$ cat config.mk
export PLATFORM = asap7
export DESIGN_NAME = logic_reduce_unit
export DESIGN_NICKNAME = d
export VERILOG_FILES = /design/src/rtl/logic_reduce_unit.sv
export SDC_FILE = /design/constraint.sdc
export NUM_CORES = 1
export LEC_CHECK = 0
export BUFFER_PORTS_ARGS = -buffer_cell BUFx4_ASAP7_75t_R
export CAP_MARGIN = 20
export CORE_MARGIN = 1
export CORE_UTILIZATION = 45
export CORNER = BC
export DETAILED_ROUTE_END_ITERATION = 8
export GPL_TIMING_DRIVEN = 1
export PLACE_DENSITY = 0.65
export SETUP_SLACK_MARGIN = 50.0
export SLEW_MARGIN = 20
export SYNTH_ARGS = -nofsm -noshare
export SYNTH_HDL_FRONTEND = slang
export SYNTH_SLANG_ARGS = --single-unit
$ cat constraint.sdc
# times in ps, capacitances in fF
create_clock -name clk -period 237 [get_ports clk]
set_input_delay 11.85 -clock clk [delete_from_list [all_inputs] [get_ports clk]]
set_output_delay 11.85 -clock clk [all_outputs]
set_load 0.5 [all_outputs]
$ cat src/rtl/logic_reduce_unit.sv
// Streaming bitwise fold (AND/OR/XOR/NAND) of a valid/ready operand frame into one result.
// Optional out_parity port enabled by defining LOGIC_REDUCE_PARITY_EN.
module logic_reduce_unit #(
  parameter int unsigned WIDTH     = 8,
  parameter int unsigned COUNT_MAX = 16,
  parameter int unsigned CNT_W     = $clog2(COUNT_MAX + 1)
) (
  input  logic             clk,
  input  logic             rst_n,
  input  logic [1:0]       op,
  input  logic             in_valid,
  output logic             in_ready,
  input  logic [WIDTH-1:0] in_data,
  input  logic             in_last,
  output logic             out_valid,
  input  logic             out_ready,
  output logic [WIDTH-1:0] out_data,
  output logic [CNT_W-1:0] out_count,
  output logic             out_trunc
`ifdef LOGIC_REDUCE_PARITY_EN
  ,
  output logic             out_parity
`endif
);

  typedef enum logic [1:0] {StIdle, StAccum, StHold} state_e;

  localparam logic [1:0] OpOr   = 2'b01;
  localparam logic [1:0] OpXor  = 2'b10;
  localparam logic [1:0] OpNand = 2'b11;
  localparam logic [CNT_W-1:0] CntMax = CNT_W'(COUNT_MAX);
  localparam logic [CNT_W-1:0] CntOne = CNT_W'(1);

  state_e             state_q, state_d;
  logic [WIDTH-1:0]   acc_q, acc_d;
  logic [CNT_W-1:0]   cnt_q, cnt_d;
  logic [1:0]         op_q, op_d;
  logic [WIDTH-1:0]   out_data_q, out_data_d;
  logic [CNT_W-1:0]   out_count_q, out_count_d;
  logic               out_trunc_q, out_trunc_d;

  logic               beat;
  logic [1:0]         frame_op;
  logic [WIDTH-1:0]   folded;
  logic [WIDTH-1:0]   acc_next;
  logic [CNT_W-1:0]   cnt_next;
  logic               close;
  logic               close_trunc;

  assign in_ready = (state_q != StHold);
  assign beat     = in_valid && in_ready;
  // op is only honoured on the first beat; later beats use the latched op.
  assign frame_op = (state_q == StIdle) ? op : op_q;

  always_comb begin
    unique case (frame_op)
      OpOr:    folded = acc_q | in_data;
      OpXor:   folded = acc_q ^ in_data;
      default: folded = acc_q & in_data;
    endcase
  end

  assign acc_next = (state_q == StIdle) ? in_data : folded;
  assign cnt_next = (state_q == StIdle) ? CntOne : cnt_q + CntOne;

  always_comb begin
    state_d     = state_q;
    acc_d       = acc_q;
    cnt_d       = cnt_q;
    op_d        = op_q;
    close       = 1'b0;
    close_trunc = 1'b0;
    unique case (state_q)
      StIdle: begin
        if (beat) begin
          acc_d   = acc_next;
          cnt_d   = cnt_next;
          op_d    = op;
          state_d = StAccum;
          if (in_last) begin
            close   = 1'b1;
            state_d = StHold;
          end
        end
      end
      StAccum: begin
        if (beat) begin
          acc_d = acc_next;
          cnt_d = cnt_next;
          if (in_last) begin
            close   = 1'b1;
            state_d = StHold;
          end else if (cnt_next == CntMax) begin
            close       = 1'b1;
            close_trunc = 1'b1;
            state_d     = StHold;
          end
        end
      end
      StHold: begin
        if (out_ready) state_d = StIdle;
      end
      default: state_d = StIdle;
    endcase
  end

  // Result registers only load on the closing beat, so they stay stable in HOLD and beyond.
  always_comb begin
    out_data_d  = out_data_q;
    out_count_d = out_count_q;
    out_trunc_d = out_trunc_q;
    if (close) begin
      out_data_d  = (frame_op == OpNand) ? ~acc_next : acc_next;
      out_count_d = cnt_next;
      out_trunc_d = close_trunc;
    end
  end

  always_ff @(posedge clk or negedge rst_n) begin
    if (!rst_n) begin
      state_q     <= StIdle;
      acc_q       <= '0;
      cnt_q       <= '0;
      op_q        <= '0;
      out_data_q  <= '0;
      out_count_q <= '0;
      out_trunc_q <= 1'b0;
    end else begin
      state_q     <= state_d;
      acc_q       <= acc_d;
      cnt_q       <= cnt_d;
      op_q        <= op_d;
      out_data_q  <= out_data_d;
      out_count_q <= out_count_d;
      out_trunc_q <= out_trunc_d;
    end
  end

  assign out_valid = (state_q == StHold);
  assign out_data  = out_data_q;
  assign out_count = out_count_q;
  assign out_trunc = out_trunc_q;

`ifdef LOGIC_REDUCE_PARITY_EN
  logic parity_q;

  always_ff @(posedge clk or negedge rst_n) begin
    if (!rst_n) begin
      parity_q <= 1'b0;
    end else if (close) begin
      parity_q <= ^out_data_d;
    end
  end

  assign out_parity = parity_q;
`endif

endmodule

==> results of run 1 <==
[cell type report]
class | instances | area (µm²)
timing repair buffer | 58 | 5.73
tie | 31 | 1.36
inverter | 37 | 1.62
clock buffer | 7 | 0.773
fill | 348 | 22.8
tap | 56 | 1.63
sequential | 31 | 11.8
multi-input combinational | 126 | 13.6
[cell usage after synthesis, drive strengths merged (2+ instances only)]
library cell	number	area share [%]
AND5	8	3.3
NAND2	6	2.3
OR4	2	0.73
AND4	2	0.73
DFFASRHQN	31	42
OR3	3	0.94
AOI21	3	1.3
INV	37	5.8
BUF	11	4.0
AND2	9	2.8
AO21	33	10
NOR2	4	1.3
OA21	13	4.7
XNOR2	10	5.7
AND3	13	4.1
OR2	2	0.94
AOI211	8	5.0
OAI21	6	2.5
[repair_timing]
| item | CTS | global route |
|---|---|---|
| gates resized for setup | 0 | 2 |
| endpoints found under the hold margin | 35 | 0 |
| endpoints found under the setup margin | 22 | 15 |
| setup buffers | 12 | 2 |
| hold buffers | 7 | 0 |
| pin swaps | 3 | 2 |
| cloned | 1 | 0 |
[layer usage]
| metal | part of all wire [%] | vias up |
|---|---|---|
| M7 | 0 | - |
| M6 | 0 | 0 |
| M5 | 3.7 | 0 |
| M4 | 11 | 21 |
| M3 | 46 | 125 |
| M2 | 40 | 1116 |
| M1 | - | 830 |
[critical path: stages (launching register included)]
cell         delay (ps)
DFFASRHQNx1          56
AND2x2               33
AND3x1               19
AOI21x1              11
BUFx6f               17
XNOR2x2              22
AO21x1               13
[power by group]
group	internal [mW]	total [mW]	switching (mW)
combinational	0.255	0.440	0.185
clock	0.0756	0.140	0.0643
sequential	0.250	0.286	0.0358
[final timing paths]
path	start	endpoint	slack (ps)	depth (start not counted)
min	op[0]	op_q[0]	5	3
min reg2reg	cnt_q[4]	cnt_q[4]	39	1
min in group asynchronous	rst_n	cnt_q[2]	16	3
max reg2reg	state_q[1]	out_data[4]	51	6
max in group asynchronous	rst_n	acc_q[4]	200	3
max	state_q[1]	out_data[4]	51	6
[cells by family (layout without fill, tap and decap cells)]
logic type / after synthesis / after routing / synth area share [%]
flops: 31 / 31 / 42.0
simple gates: 50 / 50 / 17.5
buf+inv: 48 / 102 / 9.74
compound gates: 64 / 65 / 24.3
other cells: 1 / 31 / 0.156
xor+xnor: 11 / 11 / 6.30
[cell usage in the layout (no fill, tap or decap), types with 4 or more instances in the layout]
master	netlist	routed
BUFx2	4	12
XNOR2x2	10	10
AOI211x1	8	8
AND5x1	8	8
BUFx4	0	30
NAND2x1	4	4
OA21x2	13	13
AND2x2	9	9
AND3x1	13	13
BUFx3	3	15
INVx1	37	37
AO21x1	31	31
BUFx6f	3	5
TIEHIx1	1	31
NOR2x1	4	4
OAI21x1	6	6
DFFASRHQNx1	31	31
[sequential cells by signal (all words and copies together), names as in the netlist]
| name | flops |
|---|---|
| acc_q | 8 |
| cnt_q | 5 |
| op_q | 2 |
| out_count | 5 |
| out_data | 8 |
| out_trunc | 1 |
| state_q | 2 |
==> run_results.csv, run 1 <==
group,metric,value,unit
status,status,"completed",
sta,maxSlewHeadroom,69.8,%
floorplanning,rows,28,
clock_tree,tritoncts,"built",
sta,grt_setup_unrepaired,"true",
clock_tree,cts_buffers,5,
floorplanning,die_h,9.89,µm
route,num_vias,2092,
sta,whs,4.92,ps
placed_design,dp.cells,317,
floorplanning,initial_core_util,47.3,%
floorplanning,die_w,9.89,µm
route,wl_per_cell,1.55,µm
floorplanning,dieArea,97.8,µm²
sta,skew,3.70,ps
route,wl_m4,57,µm
global_route,top_usage_layer,"M2",
layout,n_antenna_cell,0,
layout,drive_gt1_share,36.2,%
synth,yosys_warnings,1,
global_route,grt_pass1_vias,1914,
clock_tree,cts_root_buffer,"BUFx2",
floorplanning,io_pins,31,
synth,syn_inst,205,
placed_design,placed_area,33.5,µm²
sta,setup_viol_count_final,0,
route,dr.pass1.iters,4,
critical_path,critPathLaunchType,"register",
route,drt_iter0_markers,22,
synth,synthesis.area,28.0,µm²
route,drc,0,
synth,async_reset_ff_share,100,%
sta,setup_ws,50.9,ps
route,viasPerCell,6.05,
sta,finalCriticalPeriod,186,ps
power,p_leak,18.6,nW
layout,utilization,61.6,%
synth,ys_seq_area_share,42.0,%
critical_path,crit_required,260,ps
critical_path,crit_arrival,209,ps
clock_tree,cts.htree.levels,2,
sta,period_share,78.5,%
route,route.m3.wl,247,µm
sta,finalHoldViolCount,0,
global_route,grt_usage,7.09,%
critical_path,path_class,"register to register",
placed_design,dp_hpwl,378,µm
power,irDropWorstVdd,0.00567,V
clock_tree,cts_max_path_buffers,2,
clock_tree,clk_pin_slew,19,ps
sta,max_freq,5.37,GHz
floorplanning,core,59.2,µm²
power,p_total,0.866,mW
route,drtAntennaViolNets,0,
placed_design,port_buffers,30,
layout,final_cells,346,
placed_design,dp_slack,26.9,ps
hold_path,hp-class,"input pin to register",
critical_path,crit_fanout,10,
layout,nets,305,
run,drv_cap,0,
synth,synth_top_flop_cell,"DFFASRHQNx1",
critical_path,cp-end-kind,"register",
sta,worst_slew_pin_slew,96.5,ps
global_route,m4_usage,2.32,%
global_route,overflow,0,
synth,yosysUniqueCellTypes,28,
synth,synth-seq-cells,31,
global_route,grt_max_degree,32,
synth,syn_avg_cell_area,0.137,µm²
layout,area_delta_synth_final,30.2,%
sta,setup_tns,0,ps
clock_tree,clk_latency,37,ps
clock_tree,cts.sinks,31,
route,wl_m2,213,µm
global_route,m2_usage,16.9,%
layout,stdcell_area,36.4,µm²
global_route,grtUsagem3,13.0,%
route,wirelength,538,µm
power,power.density,23800,nW/µm²
global_route,grt_pass1_wl,882,µm
sta,drv_slew,0,
placed_design,gp_congestion,0.523,
(Power assumes the default switching activity.)
==> inputs of run 2 (changes only) <==
- clock period: 237 -> 183 ps (I/O delays scaled with it)
==> run 2 against run 1 <==
  * The flow now finishes with violations (negative setup slack)
  * Clock skew is 0.69 ps lower
  * Via count up 4.5%
  * Hold slack lost 3.3 ps
  * Sequential share of layout area fell by 3.1 points
  * Count of clock-buffer cells in the layout is 1 higher
  * Core utilization increased by 6.5 points
  * First-iteration DRC count is 59% higher
  * Fmax fell by 0.56%
  * Wire length rose by 8.6%
  * Critical path depth unchanged
  * Worst setup slack worse by 55 ps
  * Critical path type unchanged
  * Critical endpoint is now out_data[5]
==> run_results.csv, run 2 (synthesis results as in run 1) <==
group,metric,value,unit
critical_path,crit_fanout,5,
route,drc,0,
clock_tree,cts_root_buffer,"BUFx2",
sta,skew,3.01,ps
power,irDropWorstVdd,0.00560,V
placed_design,port_buffers,30,
placed_design,dp_hpwl,401,µm
route,wirelength,584,µm
floorplanning,initial_core_util,47.3,%
critical_path,cp-end-kind,"register",
placed_design,gp_congestion,0.526,
route,wl_per_cell,1.59,µm
clock_tree,cts_buffers,5,
clock_tree,cts_max_path_buffers,2,
critical_path,crit_arrival,211,ps
route,drt_iter0_markers,35,
floorplanning,io_pins,31,
sta,max_freq,5.34,GHz
route,drtAntennaViolNets,0,
global_route,grt_max_degree,32,
layout,nFillCells,336,
floorplanning,die_h,9.89,µm
sta,worst_slew_pin_slew,104,ps
clock_tree,clk_latency,37,ps
layout,multi_input_comb_area,15.2,µm²
floorplanning,die_w,9.89,µm
sta,drv_slew,0,
sta,setup_viol_count_final,11,
layout,area_delta_synth_final,43.9,%
power,p_leak,21.7,nW
layout,final_cells,368,
global_route,grt_usage,7.57,%
critical_path,critPathLaunchType,"register",
placed_design,dp.cells,333,
global_route,overflow,0,
run,drv_cap,0,
sta,grt_setup_unrepaired,"true",
floorplanning,rows,28,
global_route,grt_pass1_vias,2052,
layout,drive_gt1_share,44.6,%
clock_tree,tritoncts,"built",
route,dr.pass1.iters,2,
critical_path,crit_required,207,ps
power,power.density,29500,nW/µm²
layout,register_area,11.8,µm²
layout,final_common_cell,"INVx1",
sta,finalHoldViolCount,0,
sta,finalCriticalPeriod,187,ps
route,num_vias,2187,
layout,nets,326,
clock_tree,cts.htree.levels,2,
floorplanning,dieArea,97.8,µm²
critical_path,path_class,"register to register",
status,status,"complete, but fails checks",
layout,layout_common_cells,"35 x INVx1, 31 x AO21x1, 31 x DFFASRHQNx1, 31 x TIEHIx1, 29 x BUFx3",
global_route,grt_pass1_wl,954,µm
layout,n_antenna_cell,0,
clock_tree,cts.sinks,31,
route,viasPerCell,5.94,
sta,setup_tns,-25.2,ps
floorplanning,core,59.2,µm²
status,violations,"negative setup slack",
hold_path,hp-class,"input pin to register",
sta,maxSlewHeadroom,67.6,%
sta,setup_ws,-4.12,ps
sta,period_share,102,%
clock_tree,clk_pin_slew,21,ps
## run 2: routing by layer
metal  track usage [%]  vias to the layer above  wire length, µm  share of wire (%)
M3                14.6                      120              277                 47
M6                   0                        0                0                  0
M5                1.98                        0               14                2.4
M7                   0                        -                0                  0
M1                   -                      873                -                  -
M4                2.60                       19               53                9.1
M2                17.8                     1175              238                 41
## run 2: power by group
part           internal, mW  switching, mW
Clock                0.0925         0.0867
Sequential            0.324         0.0460
Combinational         0.373          0.267
Total                 0.790          0.400
## run 2: metrics by stage
step                util (%)  setup slack [ps]  cell area [µm²]  power [mW]  hold slack, ps
finish                  68.0             -4.12             40.3        1.19            1.65
global route            68.0             -8.04             40.3        1.23           0.525
CTS                     66.3             0.526             39.2        1.17         0.00923
detailed placement      59.5            -0.772             35.2       0.952            20.8
global placement        59.5             0.125             35.2       0.950            21.0
floorplan                  -             -19.2             29.4       0.776           -7.75
## run 2: layout make-up
type                            instances  area share [%]
Tap cell                               56            4.06
Inverter                               37            4.09
Timing Repair Buffer                   79            19.5
Multi-Input combinational cell        126            37.8
Tie cell                               31            3.37
Sequential cell                        31            29.2
Clock buffer                            8            1.96
## run 2: critical path, cell delays in order, from the launching register on
cell,delay [ps]
DFFASRHQNx1,57
NAND2x2,21
BUFx6f,18
AND5x2,26
AOI211x1,13
XNOR2x2,25
AO21x1,13
## run 2: timing repair
action,4_1_cts,5_1_grt
endpoints found under the hold margin,35,1
setup buffers,10,6
gates resized for setup,14,12
hold buffers,7,1
cloned,3,0
setup endpoints to repair,33,33
pin swaps,37,11
## run 2: path summary, 6_finish.rpt
path | slack [ps] | depth (start not counted) | end | start
max | -4 | 6 | out_data[5] | state_q[1]
min | 2 | 3 | op_q[1] | op[1]
max reg2reg | -4 | 6 | out_data[5] | state_q[1]
min reg2reg | 40 | 1 | cnt_q[4] | cnt_q[4]
max in group asynchronous | 145 | 3 | out_data[5] | rst_n
min in group asynchronous | 13 | 3 | cnt_q[4] | rst_n
==> inputs of run 3 (changes only) <==
- CORE_UTILIZATION: 45 -> 57
- PLACE_DENSITY: 0.65 -> 0.79
==> run 3 against run 2 <==
  * The flow still finishes with violations (negative setup slack)
  * Flip-flop and latch count unchanged
  * Fmax decreased by 1.0%
  * Critical path depth stayed put
  * First-iteration DRC count decreased by 5.7%
  * Die area decreased by 17%
  * Worst setup slack worse by 2.0 ps
  * Via count increased by 7.5%
  * Sequential power hardly changed
==> run_results.csv, run 3 (synthesis results as in run 1) <==
group,metric,value,unit
status,status,"complete, but fails checks",
status,violations,"negative setup slack",
layout,n_antenna_cell,0,
floorplanning,die_h,9.01,µm
route,drt_iter0_markers,33,
clock_tree,cts_buffers,5,
route,dr.pass1.iters,4,
sta,drv_slew,0,
layout,area_delta_synth_final,40.9,%
sta,worst_slew_pin_slew,96.5,ps
clock_tree,tritoncts,"built",
floorplanning,dieArea,81.1,µm²
floorplanning,rows,25,
layout,utilization,83.9,%
floorplanning,die_w,9.01,µm
clock_tree,cts.sinks,31,
floorplanning,io_pins,31,
power,power.density,30100,nW/µm²
global_route,overflow,0,
placed_design,dp.cells,325,
sta,max_freq,5.29,GHz
global_route,top_usage_layer,"M2",
route,wl_per_cell,1.75,µm
global_route,grt_pass1_wl,979,µm
sta,setup_viol_count_final,10,
layout,drive_gt1_share,42.5,%
layout,nets,327,
route,num_vias,2350,
sta,period_share,103,%
layout,final_common_cell,"INVx1",
placed_design,gp_congestion,0.533,
sta,grt_setup_unrepaired,"true",
floorplanning,initial_core_util,59.5,%
sta,finalHoldViolCount,0,
route,viasPerCell,6.47,
power,irDropWorstVdd,0.00534,V
critical_path,cp-end-kind,"register",
route,drtAntennaViolNets,0,
layout,nFillCells,208,
placed_design,port_buffers,30,
route,drc,0,
global_route,grtUsagem3,19.2,%
clock_tree,clk_pin_slew,21,ps
layout,layout_common_cells,"35 x INVx1, 31 x AO21x1, 31 x DFFASRHQNx1, 31 x TIEHIx1, 28 x BUFx4",
clock_tree,cts.htree.levels,2,
critical_path,path_class,"register to register",
placed_design,dp_hpwl,402,µm
route,wirelength,635,µm
clock_tree,cts_max_path_buffers,2,
floorplanning,core,47.0,µm²
global_route,grt_max_degree,32,
global_route,m2_usage,22.6,%
sta,skew,3.20,ps
critical_path,crit_fanout,8,
sta,setup_ws,-6.09,ps
global_route,grt_pass1_vias,2094,
global_route,grt_usage,9.82,%
hold_path,hp-class,"input pin to register",
critical_path,crit_arrival,214,ps
clock_tree,cts_root_buffer,"BUFx2",
critical_path,crit_required,208,ps
sta,maxSlewHeadroom,69.8,%
critical_path,critPathLaunchType,"register",
placed_design,dp_slack,-1.96,ps
run,drv_cap,0,
power,p_leak,22.5,nW
layout,final_cells,363,
clock_tree,clk_latency,37,ps
global_route,m4_usage,3.54,%
sta,finalCriticalPeriod,189,ps
power,p_total,1.19,mW
sta,setup_tns,-44.6,ps
## run 3: metal layers
layer  share of wire [%]  wire length (µm)
M7                     0                 0
M6                     0                 0
M5                   2.5                16
M4                    15                94
M3                    49               312
M2                    33               211
## run 3: worst max-delay path: stages (launching register included)
cell         delay (ps)
DFFASRHQNx1          44
BUFx6f               16
OR4x1                29
OR4x1                31
OAI21x1              15
BUFx3                24
AO21x1               15
## run 3: where the power goes
part           leakage, nW  switching, mW  internal, mW  total [mW]
logic                 18.5          0.269         0.373       0.642
registers             3.43         0.0453         0.324       0.370
clock network        0.565         0.0850        0.0924       0.177
## run 3: final timing paths
path                       startpoint  slack (ps)      endpoint  cells after the start
setup / recovery             cnt_q[0]          -6   out_data[4]                      6
setup reg to reg             cnt_q[0]          -6   out_data[4]                      6
min in group asynchronous       rst_n          12      cnt_q[4]                      3
hold reg to reg              cnt_q[4]          39      cnt_q[4]                      1
hold / removal              out_ready           2    state_q[1]                      4
max in group asynchronous       rst_n         149  out_count[2]                      3
## run 3: metrics by stage
step / hold slack (ps) / cell area (µm²)
floorplan: -7.75 / 29.4
global placement: 20.3 / 34.8
detailed placement: 20.0 / 34.8
CTS: 0.105 / 38.3
global route: 1.27 / 39.5
finish: 2.16 / 39.5
## run 3: repair_timing
| action | CTS | global route |
|---|---|---|
| pin swaps | 16 | 8 |
| hold endpoints to repair | 35 | 2 |
| gates cloned | 3 | 0 |
| endpoints found under the setup margin | 33 | 33 |
| gates resized for setup | 20 | 9 |
| hold buffers | 7 | 2 |
| setup buffers | 12 | 6 |
## run 3: area by class of cell
type | instances | area, µm² | share of cell area [%]
clock buffers | 8 | 0.787 | 2.00
inverters | 37 | 1.68 | 4.25
multi-input cells | 128 | 14.2 | 36.1
flip-flops and latches | 31 | 11.8 | 29.8
well taps | 50 | 1.46 | 3.70
tie cells | 31 | 1.36 | 3.44
repair buffers | 78 | 8.18 | 20.7
